--- src/rtl/fetch_queue.sv ---
// Fetch-to-decode decoupling FIFO: captures fetch words, presents the oldest to decode.
// Optional macro FETCHQ_PERF_EN adds perf_full_cycles / perf_flushes counters.
module fetch_queue #(
    parameter int ADDR_WIDTH = 32,
    parameter int DATA_WIDTH = 32,
    parameter int DEPTH      = 4
) (
    input  logic                  clk,
    input  logic                  rst,
    input  logic [ADDR_WIDTH-1:0] if_pc,
    input  logic [DATA_WIDTH-1:0] if_instr,
    input  logic [ADDR_WIDTH-1:0] if_pc_plus4,
    output logic                  fetch_en,
    input  logic                  redirect_taken,
    output logic                  id_valid,
    input  logic                  id_ready,
    output logic [ADDR_WIDTH-1:0] id_pc,
    output logic [DATA_WIDTH-1:0] id_instr,
    output logic [ADDR_WIDTH-1:0] id_pc_plus4
`ifdef FETCHQ_PERF_EN
    ,
    output logic [31:0]           perf_full_cycles,
    output logic [31:0]           perf_flushes
`endif
);
    localparam int PTR_W = $clog2(DEPTH);
    localparam int CNT_W = PTR_W + 1;

    logic [PTR_W-1:0]      r_wr_ptr;
    logic [PTR_W-1:0]      r_rd_ptr;
    logic [CNT_W-1:0]      r_count;
    logic [ADDR_WIDTH-1:0] r_pc    [DEPTH];
    logic [DATA_WIDTH-1:0] r_instr [DEPTH];
    logic [ADDR_WIDTH-1:0] r_pc4   [DEPTH];

    logic             w_full;
    logic             w_enq;
    logic             w_deq;
    logic [DEPTH-1:0] w_wr_sel;

    // Full blocks capture even if decode drains the head this cycle (no bypass).
    assign w_full   = (r_count == CNT_W'(DEPTH));
    assign fetch_en = !w_full || redirect_taken;
    assign id_valid = (r_count != '0);
    assign w_enq    = !w_full && !redirect_taken;
    assign w_deq    = id_valid && id_ready && !redirect_taken;

    generate
        for (genvar gi = 0; gi < DEPTH; gi++) begin : g_wr_sel
            assign w_wr_sel[gi] = w_enq && (r_wr_ptr == PTR_W'(gi));
        end
    endgenerate

    always_ff @(posedge clk) begin
        if (rst) begin
            for (int i = 0; i < DEPTH; i++) begin
                r_pc[i]    <= '0;
                r_instr[i] <= '0;
                r_pc4[i]   <= '0;
            end
        end else begin
            for (int i = 0; i < DEPTH; i++) begin
                if (w_wr_sel[i]) begin
                    r_pc[i]    <= if_pc;
                    r_instr[i] <= if_instr;
                    r_pc4[i]   <= if_pc_plus4;
                end
            end
        end
    end

    always_ff @(posedge clk) begin
        if (rst || redirect_taken) begin
            r_wr_ptr <= '0;
            r_rd_ptr <= '0;
            r_count  <= '0;
        end else begin
            if (w_enq) r_wr_ptr <= r_wr_ptr + 1'b1;
            if (w_deq) r_rd_ptr <= r_rd_ptr + 1'b1;
            case ({w_enq, w_deq})
                2'b10:   r_count <= r_count + 1'b1;
                2'b01:   r_count <= r_count - 1'b1;
                default: r_count <= r_count;
            endcase
        end
    end

    assign id_pc       = r_pc[r_rd_ptr];
    assign id_instr    = r_instr[r_rd_ptr];
    assign id_pc_plus4 = r_pc4[r_rd_ptr];

`ifdef FETCHQ_PERF_EN
    logic [31:0] r_full_cycles;
    logic [31:0] r_flushes;

    always_ff @(posedge clk) begin
        if (rst) begin
            r_full_cycles <= '0;
            r_flushes     <= '0;
        end else begin
            if (w_full && !redirect_taken) r_full_cycles <= r_full_cycles + 1'b1;
            if (redirect_taken)            r_flushes     <= r_flushes + 1'b1;
        end
    end

    assign perf_full_cycles = r_full_cycles;
    assign perf_flushes     = r_flushes;
`endif
endmodule

--- config.mk ---
export PLATFORM = ihp-sg13g2
export DESIGN_NAME = fetch_queue
export DESIGN_NICKNAME = d
export VERILOG_FILES = /design/src/rtl/fetch_queue.sv
export SDC_FILE = /design/constraint.sdc
export NUM_CORES = 1
export LEC_CHECK = 0
export BUFFER_PORTS_ARGS = -buffer_cell sg13g2_buf_2
export CAP_MARGIN = 20
export CORE_MARGIN = 22
export CORE_UTILIZATION = 25
export CTS_CLUSTER_DIAMETER = 40
export DETAILED_ROUTE_END_ITERATION = 12
export PLACE_DENSITY_LB_ADDON = 0.08
export SYNTH_ARGS = -nofsm -noshare
export SYNTH_HDL_FRONTEND = slang
export SYNTH_SLANG_ARGS = --single-unit
--- constraint.sdc ---
create_clock -name clk -period 2.7 [get_ports clk]
set_input_delay 0.54 -clock clk [delete_from_list [all_inputs] [get_ports clk]]
set_output_delay 0.54 -clock clk [all_outputs]
set_load 0.01 [all_outputs]
## Word-level counts from Yosys, hierarchy flattened

Memory sizes are Yosys's and may differ from the RTL's. A register that Yosys moved wholly into a read port is not among the register bits.
Cells that the tools add are included.

| word-level totals | value |
|---|---|
| register bits after elaboration | 7 |
| RAM bits | 384 |
| output and inout bits | 98 |
| logic and storage cells | 75 |
| memories kept | 3 |

Memories:

| memory | depth | bits a word | read ports | clocked after Yosys merged registers in | wr ports | line | RTL |
|---|---|---|---|---|---|---|---|
| r_instr | 4 | 32 | 1 | 1 | 4 | 33 | `logic [DATA_WIDTH-1:0] r_instr [DEPTH];` |
| r_pc | 4 | 32 | 1 | 1 | 4 | 32 | `logic [ADDR_WIDTH-1:0] r_pc [DEPTH];` |
| r_pc4 | 4 | 32 | 1 | 1 | 4 | 34 | `logic [ADDR_WIDTH-1:0] r_pc4 [DEPTH];` |

| operators by class | value |
|---|---|
| add/sub/neg operators | 4 |
| eq/ne operators | 6 |
| muxes and demuxes | 33 |
| bitwise gates (word level) | 12 |
| reduce and logical (&&, ||, !) cells | 14 |

Operators with widths:

| cell | count |
|---|---|
| $mux 32 | 12 |
| $mux 1 | 14 |
| $mux 2 | 6 |
| $or 1x1->1 | 12 |
| $logic_and 1x1->1 | 7 |
| $eq 2x2->1 const B | 3 |
| $pmux 3 s2 | 1 |
| $add 2x1->2 const B | 2 |
| $eq 2x1->1 const B | 2 |
| $add 3x1->3 const B | 1 |
| $eq 3x3->1 const B | 1 |
| $reduce_bool 3->1 | 1 |
| $sub 3x1->3 const B | 1 |
| $logic_not 1->1 | 2 |
| $logic_not 2->1 | 1 |
| $logic_or 1x1->1 | 2 |
| $reduce_bool 2->1 | 1 |

## Depth between registers and ports, before layout

Gate-level depths: netlist (run 1).

| logic depth | value |
|---|---|
| depth after elaboration | 8 |
| gate-level depth with buffers | 8 |

## Worst setup path before layout (run 1)

OpenSTA, ideal clock, no wires.

| path | value |
|---|---|
| kind | flip-flop to output port |
| start | register (tool-made name) |
| end | output port id_pc[0] |
| arrival | 909 ps |
| setup slack | 1251 ps |
| stages on the path, launching flop included | 5 |
| path buffers | 3 |
| cells stage by stage | dfrbpq_1 > buf_2 > buf_4 > buf_2 > mux4_1 |

RTL lines:

| element | line | RTL |
|---|---|---|
| end, declared | 17 | `output logic [ADDR_WIDTH-1:0] id_pc,` |

==> run_results.csv, run 1 <==
group,metric,value,unit
run_status,status,"complete, but fails checks",
run_status,violations,"fanout limit",
sta,worstMarginPinSlew,707,ps
sta,period_minus_slack,2380,ps
yosys,post-synth-top-area-cell,"dfrbpq_1",
routing,drc,0,
routing,routed_wl,78200,um
flow_run,drv_cap,0,
cts,tritoncts,"done",
placed_design,dp_cells,2294,
power_and_ir_drop,power_frac_seq,37.4,%
yosys,netlist_instances,1630,
sta,drv_fanout,1,
sta,fin_skew,17.4,ps
worst_setup_path,cp_data_required_time,2160,ps
cts,cts_resized,0,
placed_design,dpl.hpwl,57700,um
worst_setup_path,cp_max_fo,8,
global_route,gr-total-overflow,0,
finish,layout.nets,2570,
cts,cts.reportedPaths.clkPinSlew,20,ps
routing,drtPass1Iterations,4,
sta,slew_headroom,71.8,%
routing,ant_nets,0,
cts,clk_latency,410,ps
routing,vias,13320,
die,tapCellCount,0,
worst_setup_path,cp-start-kind,"flop",
power_and_ir_drop,power_density,443,nW/um^2
sta,setup_viol,0,
finish,drive_gt1_share,18.0,%
sta,period_share,88.2,%
cts,cts_sinks,393,
cts,htreeDepth,5,
worst_hold_path,hp-class,"flop to flop",
die,dieArea,183000,um^2
placed_design,port_buffers,197,
routing,drt-initial-drc-count,298,
global_route,grt_max_degree,17,
placed_design,routabilityCongestion,0.510,
routing,avgViaCountPerCell,5.25,
routing,wl_per_cell,30.8,um
yosys,seq_area_frac_synth,52.4,%
worst_setup_path,worst-endpoint-arrival,1840,ps
die,ioPinCount,198,
die,start_util,25.1,%
power_and_ir_drop,p_leak,6430,nW
finish,fillers,9257,
yosys,avgSynthCellArea,22.5,um^2
worst_setup_path,end_kind,"output port",
sta,hold_viol_final,0,
finish,syn_to_final_growth,34.5,%
finish,mostFrequentLayoutCells,"393 x dfrbpq_1, 393 x tiehi, 385 x nor2b_1, 288 x mux2_1, 238 x buf_2",
cts,cts_made_buffers,174,
yosys,netlist_top_cells_area,"dfrbpq_1 52%, mux2_1 14%, mux4_1 10%",
power_and_ir_drop,p_clk_share,58.7,%
die,die_w,427,um
die,die_h,427,um
yosys,yosysWarnings,1,
sta,drv_slew,0,
cts,hold_buffers,0,
finish,multi_input_area,15200,um^2
power_and_ir_drop,p_int,18.2,mW
sta,setup_tns,0,ps
power_and_ir_drop,vdd_ir_drop_max,5.23,mV
sta,rsz0062_at_grt,"false",
sta,max_freq,420,MHz
global_route,track_usage,5.62,%
yosys,synth_cell_types,28,
power_and_ir_drop,switching_share,16.6,%
cts,ctsRootBufferMaster,"buf_16",
yosys,synth-seq-cells,393,
die,core_area,146000,um^2
power_and_ir_drop,comb_power_share,3.9,%
yosys,netlist_area,36700,um^2
finish,final_cells,2536,
finish,regArea,19300,um^2
sta,hold_ws,297,ps
global_route,antenna_found_initial,0,
finish,diodes,0,
global_route,grt_pass1_wl,117000,um
yosys,synth_top_area_share,52.4,%
die,num_rows,101,
worst_setup_path,critPathKind,"flop to output port",
global_route,grt_pass1_vias,15265,
cts,cts_setup_buffers,0,
power_and_ir_drop,power_switching,3.62,mW
cts,clockBufferDepth,4,
==> power by group through the flow <==
stage                     clock (mW)  sequential (mW)  combinational (mW)
after global placement             0             8.23               0.875
after global routing            13.4             8.19               0.957
after detailed placement           0             8.23               0.873
after CTS                       13.0             8.18               0.877
after floorplan                    0             8.21               0.598
final                           12.8             8.18               0.855
==> routing by layer <==
metal	global-route usage [%]	wire length [um]	part of all wire [%]	vias up
Metal1	-	-	-	7398
Metal2	12.9	41400	53	5906
Metal3	9.81	36700	47	16
Metal4	0	70	0.090	0
Metal5	0	0	0	-
==> synthesized netlist by cell type <==
cell type	instances
buf_8	34
buf_4	13
nand2_1	99
buf_2	17
a21o_1	1
nand2b_1	96
and2_1	1
nor2b_1	385
nand4_1	2
nand3_1	2
mux4_1	96
nor2_2	2
tiehi	1
xor2_1	2
o21ai_1	100
nor2_1	7
nand2_2	1
xnor2_1	1
inv_1	2
or3_1	1
nor3_1	3
buf_16	15
a21oi_1	5
mux2_1	288
buf_1	60
or2_1	2
or4_1	1
dfrbpq_1	393
==> registers in the layout (all words and copies together), names as in the netlist, named ones only <==
register  cells
r_pc        128
r_pc4       128
r_count       3
r_instr     128
r_wr_ptr      2
r_rd_ptr      2
==> worst max-delay path, cell delays in order (launching register included) <==
cell	delay (ps)
dfrbpq_1	430
buf_2	310
buf_2	290
mux4_1	320
buf_2	100
==> area by class of cell <==
type | instances | share of cell area [%]
sequential | 393 | 39.0
multi-input combinational | 1095 | 30.7
clock buffer | 181 | 16.5
timing repair buffer | 411 | 7.28
tie | 393 | 5.78
clock inverter | 61 | 0.739
inverter | 2 | 0.0220
==> path summary, 6_finish.rpt <==
path / start / endpoint / slack (ps) / depth (start not counted)
setup reg to reg: r_count[0] / r_pc4[3][31] / 910 / 6
hold / removal: r_pc4[0][18] / r_pc4[0][18] / 300 / 2
setup / recovery: flop / id_instr[11] / 320 / 4
hold reg to reg: r_pc4[0][18] / r_pc4[0][18] / 300 / 2
==> cell families after synthesis <==
kind of cell / Yosys count / share of synthesized area (%)
compound gates: 106 / 2.63
other cells: 1 / 0.0198
xor+xnor: 3 / 0.119
flops: 393 / 52.4
buf+inv: 141 / 6.19
simple gates: 602 / 14.4
mux: 384 / 24.2
==> metrics by stage <==
step	setup WS [ps]	power [mW]	utilization, %	instance area, um^2
final	318	21.9	33.8	49400
after CTS	133	22.0	33.8	49400
after floorplan	1250	8.80	-	39600
after detailed placement	341	9.11	28.0	40900
after global placement	344	9.11	27.9	40900
after global routing	28.6	22.5	33.8	49400
No activity file was read; power rests on OpenSTA's default activity.
==> inputs of run 2 (changes only) <==
- CTS_BUF_LIST: not set -> sg13g2_buf_4 sg13g2_buf_8
==> run 2 against run 1 <==
Net effect: the run still ends with fanout limit unresolved; flip-flop and latch count stayed put; clock skew is 7.2 ps lower; first-iteration DRC count is 7.0% higher; fmax is 6.1% higher; largest cell class unchanged.
==> run_results.csv, run 2 (synthesis results as in run 1) <==
group,metric,value,unit
sta,fin_skew,10.3,ps
worst_setup_path,critPathKind,"flop to output port",
routing,ant_nets,0,
worst_setup_path,worst-endpoint-arrival,1710,ps
cts,clk_latency,430,ps
die,num_rows,101,
finish,mostFrequentLayoutCell,"tiehi",
sta,setup_ws,454,ps
finish,mostFrequentLayoutCells,"393 x tiehi, 392 x dfrbpq_1, 385 x nor2b_1, 288 x mux2_1, 238 x buf_2",
cts,clockBufferDepth,4,
placed_design,port_buffers,197,
worst_hold_path,hp-class,"primary input to flop",
cts,cts_made_buffers,174,
routing,vias,13359,
worst_setup_path,cpMostUsedCell,"buf_2",
sta,setup_tns,0,ps
sta,period_minus_slack,2250,ps
finish,layout.nets,2570,
routing,drtPass1Iterations,4,
power_and_ir_drop,power_density,359,nW/um^2
cts,tritoncts,"done",
worst_setup_path,cp_max_fo,8,
sta,slew_headroom,69.8,%
worst_setup_path,cp_data_required_time,2160,ps
die,tapCellCount,0,
flow_run,drv_cap,0,
sta,drv_slew,0,
placed_design,routabilityCongestion,0.510,
die,die_h,427,um
die,start_util,25.1,%
run_status,violations,"fanout limit",
placed_design,place_ws,341,ps
run_status,status,"complete, but fails checks",
routing,drc,0,
sta,hold_viol_final,0,
sta,setup_viol,0,
die,dieArea,183000,um^2
sta,worstMarginPinSlew,757,ps
sta,rsz0062_at_grt,"false",
global_route,grt_pass1_wl,117000,um
global_route,grt_max_degree,17,
worst_setup_path,endpoint,"id_instr[11]",
worst_setup_path,reg2reg_slack,870,ps
finish,fillers,9579,
global_route,antenna_found_initial,0,
global_route,grt_pass1_vias,15272,
worst_setup_path,r2r-end,"r_pc4[3][7]",
die,ioPinCount,198,
cts,cts.reportedPaths.clkPinSlew,30,ps
sta,max_freq,445,MHz
power_and_ir_drop,p_leak,6540,nW
routing,drt-initial-drc-count,319,
sta,period_share,83.2,%
cts,cts_sinks,393,
worst_setup_path,path_cells,"buf_2 > buf_2 > mux4_1 > buf_2",
worst_hold_path,min-delay-start,"if_pc[6]",
routing,wl_per_cell,30.9,um
worst_setup_path,end_kind,"output port",
finish,diodes,0,
worst_setup_path,reg2reg_from,"r_count[0]",
die,core_area,146000,um^2
worst_setup_path,cp-start-kind,"flop",
placed_design,dpl.hpwl,57700,um
worst_setup_path,reg2reg_depth,6,
cts,ctsRootBufferMaster,"buf_8",
routing,routed_wl,78300,um
global_route,track_usage,5.61,%
sta,drv_fanout,1,
cts,htreeDepth,5,
finish,syn_to_final_growth,24.0,%
die,die_w,427,um
power_and_ir_drop,vdd_ir_drop_max,4.87,mV
routing,avgViaCountPerCell,5.27,
finish,reg_top3,"r_instr: 128 flops, r_pc4: 128 flops, r_pc: 128 flops",
worst_setup_path,cpPeakStageDelay,320,ps
worst_setup_path,worst_path_max_delay_cell,"mux4_1",
finish,drive_gt1_share,18.1,%
global_route,gr-total-overflow,0,
## run 2: changes by cell type in the layout (fill, tap and decap cells not counted)
| cell | before | now |
|---|---|---|
| dfrbpq_2 | 0 | 1 |
| buf_16 | 177 | 0 |
| dfrbpq_1 | 393 | 392 |
| buf_8 | 10 | 187 |
## run 2: area by class of cell
type	count	area [um^2]	area share (%)
clock buffer	181	4270	9.38
tie	393	2850	6.27
multi-input combinational	1095	15200	33.3
timing repair buffer	411	3590	7.89
inverter	2	10.9	0.0239
clock inverter	61	365	0.801
sequential	393	19300	42.3
## run 2: power breakdown
part,total (mW),internal [mW],switching [mW]
Clock,7.32,4.98,2.33
Sequential,8.17,8.11,0.0585
Combinational,0.853,0.428,0.424
Total,16.3,13.5,2.81
## run 2: routing by layer
metal / GRT usage, % / wire [um] / part of all wire (%) / up-vias
Metal5: 0 / 0 / 0 / -
Metal2: 13.0 / 41600 / 53 / 5958
Metal1: - / - / - / 7387
Metal4: 0 / 78 / 0.10 / 0
Metal3: 9.69 / 36600 / 47 / 14
## run 2: how the worst min path moves through the flow
stage,end,slack [ps],cells after the start
after CTS,r_instr[0][15],220,3
after global placement,r_pc[0][10],290,2
after detailed placement,r_pc4[0][25],290,2
after global routing,r_instr[0][8],200,3
final,r_pc[0][6],300,3
after floorplan,r_instr[0][0],280,2
## run 2: per-stage QoR
step	power (mW)	std cells	area [um^2]	hold slack [ps]	utilization [%]
6_report	16.3	2536	45500	297	31.1
5_1_grt	17.0	2536	45500	198	31.1
4_1_cts	16.5	2536	45500	215	31.1
3_5_place_dp	9.11	2294	40900	291	28.0
3_3_place_gp	9.11	2292	40900	288	27.9
2_1_floorplan	8.80	2022	39600	277	-
## run 2: worst max-delay path, delay by kind of cell, from the launching register on
family / cells / cell delay, ps
buffers and inverters: 3 / 650
multiplexers: 1 / 320
flip-flops: 1 / 300
## run 2: timing repair
item	4_1_cts	5_1_grt
endpoints found under the setup margin	0	1
gates resized for setup	0	1
hold endpoints to repair	0	0
hold buffers	0	0
setup buffers	0	0
==> inputs of run 3 (changes only) <==
- ABC_AREA: not set -> 1
- clock period: 2.7 -> 1.91 ns (I/O delays scaled with it)
==> run 3 against run 2 <==
Net effect: the run still ends with fanout limit unresolved; highest routed layer unchanged; clock skew hardly changed; combinational power is 8.9% higher; register-to-register slack lost 540 ps; setup slack got worse by 300 ps; die area fell by 9.2%; critical path depth rose by 2; largest cell class unchanged; area after synthesis shrank 10%; final area shrank 6.9%; utilization rose by 1.4 points.
==> run_results.csv, run 3 <==
group,metric,value,unit
finish,layout.nets,2884,
yosys,synth_compound_area_share,19.2,%
cts,clockBufferDepth,3,
run_status,status,"complete, but fails checks",
yosys,synth_top_area_share,58.4,%
routing,drt-initial-drc-count,477,
routing,drc,0,
worst_setup_path,cp-start-kind,"flop",
routing,routed_wl,84200,um
finish,mostFrequentLayoutCell,"nand2_1",
routing,avgViaCountPerCell,5.34,
global_route,grt_max_degree,17,
sta,hold_viol_final,0,
yosys,synth_xor_area_share,0,%
sta,drv_slew,0,
global_route,grt_pass1_vias,16530,
placed_design,routabilityCongestion,0.497,
yosys,yosys_most_used_dff,"dfrbpq_1",
die,die_h,407,um
finish,reg_top3,"r_instr: 128 flops, r_pc4: 128 flops, r_pc: 128 flops",
worst_setup_path,critPathKind,"flop to output port",
die,ioPinCount,198,
power_and_ir_drop,vdd_ir_drop_max,12.1,mV
global_route,track_usage,6.63,%
placed_design,dpl.hpwl,64500,um
power_and_ir_drop,power_switching,3.74,mW
sta,setup_viol,0,
worst_setup_path,reg2reg_from,"r_count[0]",
yosys,netlist_top_cells_area,"dfrbpq_1 58%, nand2_1 11%, o21ai_1 11%",
worst_setup_path,cp_max_fo,7,
global_route,gr-total-overflow,0,
yosys,avgSynthCellArea,16.9,um^2
worst_setup_path,cpMostUsedCell,"buf_8",
power_and_ir_drop,p_clk_share,40.4,%
cts,tritoncts,"done",
sta,worstMarginPinSlew,365,ps
yosys,post-synth-top-area-cell,"dfrbpq_1",
sta,drv_fanout,1,
sta,fin_skew,10.4,ps
power_and_ir_drop,switching_share,18.0,%
sta,slew_headroom,85.5,%
die,start_util,25.3,%
global_route,antenna_found_initial,0,
sta,period_minus_slack,1760,ps
finish,drive_gt1_share,21.2,%
flow_run,drv_cap,0,
cts,htreeDepth,4,
routing,ant_nets,0,
power_and_ir_drop,comb_power_share,4.5,%
yosys,seq_area_frac_synth,58.4,%
finish,syn_to_final_growth,28.6,%
sta,rsz0062_at_grt,"true",
sta,setup_tns,0,ps
run_status,violations,"fanout limit",
yosys,netlist_area,33000,um^2
finish,mostFrequentLayoutCells,"507 x nand2_1, 393 x tiehi, 391 x dfrbpq_1, 385 x o21ai_1, 252 x buf_2",
die,dieArea,166000,um^2
worst_hold_path,hp-class,"primary input to flop",
yosys,muxShareOfSynthArea,0,%
power_and_ir_drop,power_frac_seq,55.1,%
cts,ctsRootBufferMaster,"buf_8",
worst_setup_path,end_kind,"output port",
cts,cts_made_buffers,127,
worst_setup_path,cpPeakStageDelay,280,ps
yosys,synth.most_common_cell,"nand2_1",
worst_setup_path,worst-endpoint-arrival,1380,ps
cts,cts_sinks,393,
power_and_ir_drop,power_density,492,nW/um^2
power_and_ir_drop,p_int,17.1,mW
worst_hold_path,min-delay-start,"if_pc[5]",
finish,diodes,0,
yosys,yosysWarnings,1,
yosys,synth_comb_area_leader,"compound AO/OA/AOI/OAI gates",
placed_design,port_buffers,197,
die,die_w,407,um
yosys,synth-seq-cells,393,
finish,fin_area,42400,um^2
sta,period_share,92.1,%
routing,vias,15309,
routing,drtPass1Iterations,4,
die,core_area,130000,um^2
global_route,grt_pass1_wl,125000,um
cts,clk_latency,390,ps
sta,max_freq,569,MHz
worst_setup_path,worst_path_max_delay_cell,"dfrbpq_2",
worst_setup_path,path_cells,"buf_8 > buf_8 > buf_4 > a21oi_1 > a22oi_1 > buf_2",
placed_design,placed_area,37900,um^2
die,num_rows,95,
worst_setup_path,cp_data_required_time,1530,ps
power_and_ir_drop,p_leak,5670,nW
yosys,yosys.area_share.simple,14.8,%
yosys,synth_cell_types,21,
routing,wl_per_cell,29.4,um
die,tapCellCount,0,
cts,cts.reportedPaths.clkPinSlew,30,ps
yosys,synth_common_cells,"507 x nand2_1, 393 x dfrbpq_1, 385 x o21ai_1",
yosys,netlist_instances,1951,
[run 3: cell count changes after synthesis, moves of 105 or more]
cell / delta
nand2_1: +408
a21oi_1: +191
nor2b_1: -383
o21ai_1: +285
mux2_1: -288
inv_1: +105
[run 3: per-stage QoR]
stage | instances | utilization, % | hold WS [ps] | setup WS, ps | total power [mW]
2_1_floorplan | 2343 | - | 267 | 747 | 12.1
3_3_place_gp | 2641 | 29.1 | 278 | 156 | 12.5
3_5_place_dp | 2641 | 29.1 | 281 | 155 | 12.5
4_1_cts | 2852 | 32.1 | 171 | -13.0 | 21.0
5_1_grt | 2866 | 32.5 | 167 | -20.9 | 21.5
6_report | 2866 | 32.5 | 233 | 152 | 20.8
[run 3: path summary, 6_finish.rpt]
| path | slack (ps) | cells after the start | to |
|---|---|---|---|
| worst max-delay path | 150 | 6 | id_instr[19] |
| worst min-delay path | 230 | 3 | r_pc[0][5] |
| worst max register to register | 330 | 9 | r_pc4[2][5] |
| worst min register to register | 290 | 2 | r_instr[2][8] |
[run 3: timing repair]
item                       4_1_cts  5_1_grt
setup endpoints to repair       92       84
pin swaps                        6       21
hold buffers                     0        0
resized for setup               71       85
setup buffers                    0       14
[run 3: logic make-up (layout without fill, tap and decap cells)]
logic type | Yosys count | count (layout)
AO/OA/AOI/OAI | 677 | 677
buffers and inverters | 259 | 782
flip-flops | 393 | 393
other | 1 | 393
AND/OR/NAND/NOR | 621 | 621
[run 3: routing by layer]
metal / global-route usage (%) / routed length (um) / share of wire (%)
Metal5: 0 / 0 / 0
Metal4: 0 / 386 / 0.46
Metal3: 11.3 / 39100 / 46
Metal2: 15.7 / 44700 / 53
[run 3: cell type report]
type,instances,area (um^2)
multi-input combinational,1298,11200
clock inverter,75,508
tie,393,2850
sequential,393,19300
clock buffer,136,3210
timing repair buffer,460,4750
fill,8771,87900
inverter,111,619
[run 3: power by group through the flow]
stage          logic, mW  clock network [mW]  registers (mW)
2_1_floorplan      0.544                   0            11.6
3_3_place_gp       0.939                   0            11.6
3_5_place_dp       0.939                   0            11.6
4_1_cts            0.947                8.54            11.5
5_1_grt             1.07                8.98            11.5
6_report           0.929                8.42            11.5
[run 3: worst max-delay path, delay by kind of cell (launching register included)]
kind / cells / cell delay, ps
buf+inv: 4 / 440
flops: 1 / 280
compound gates: 2 / 250
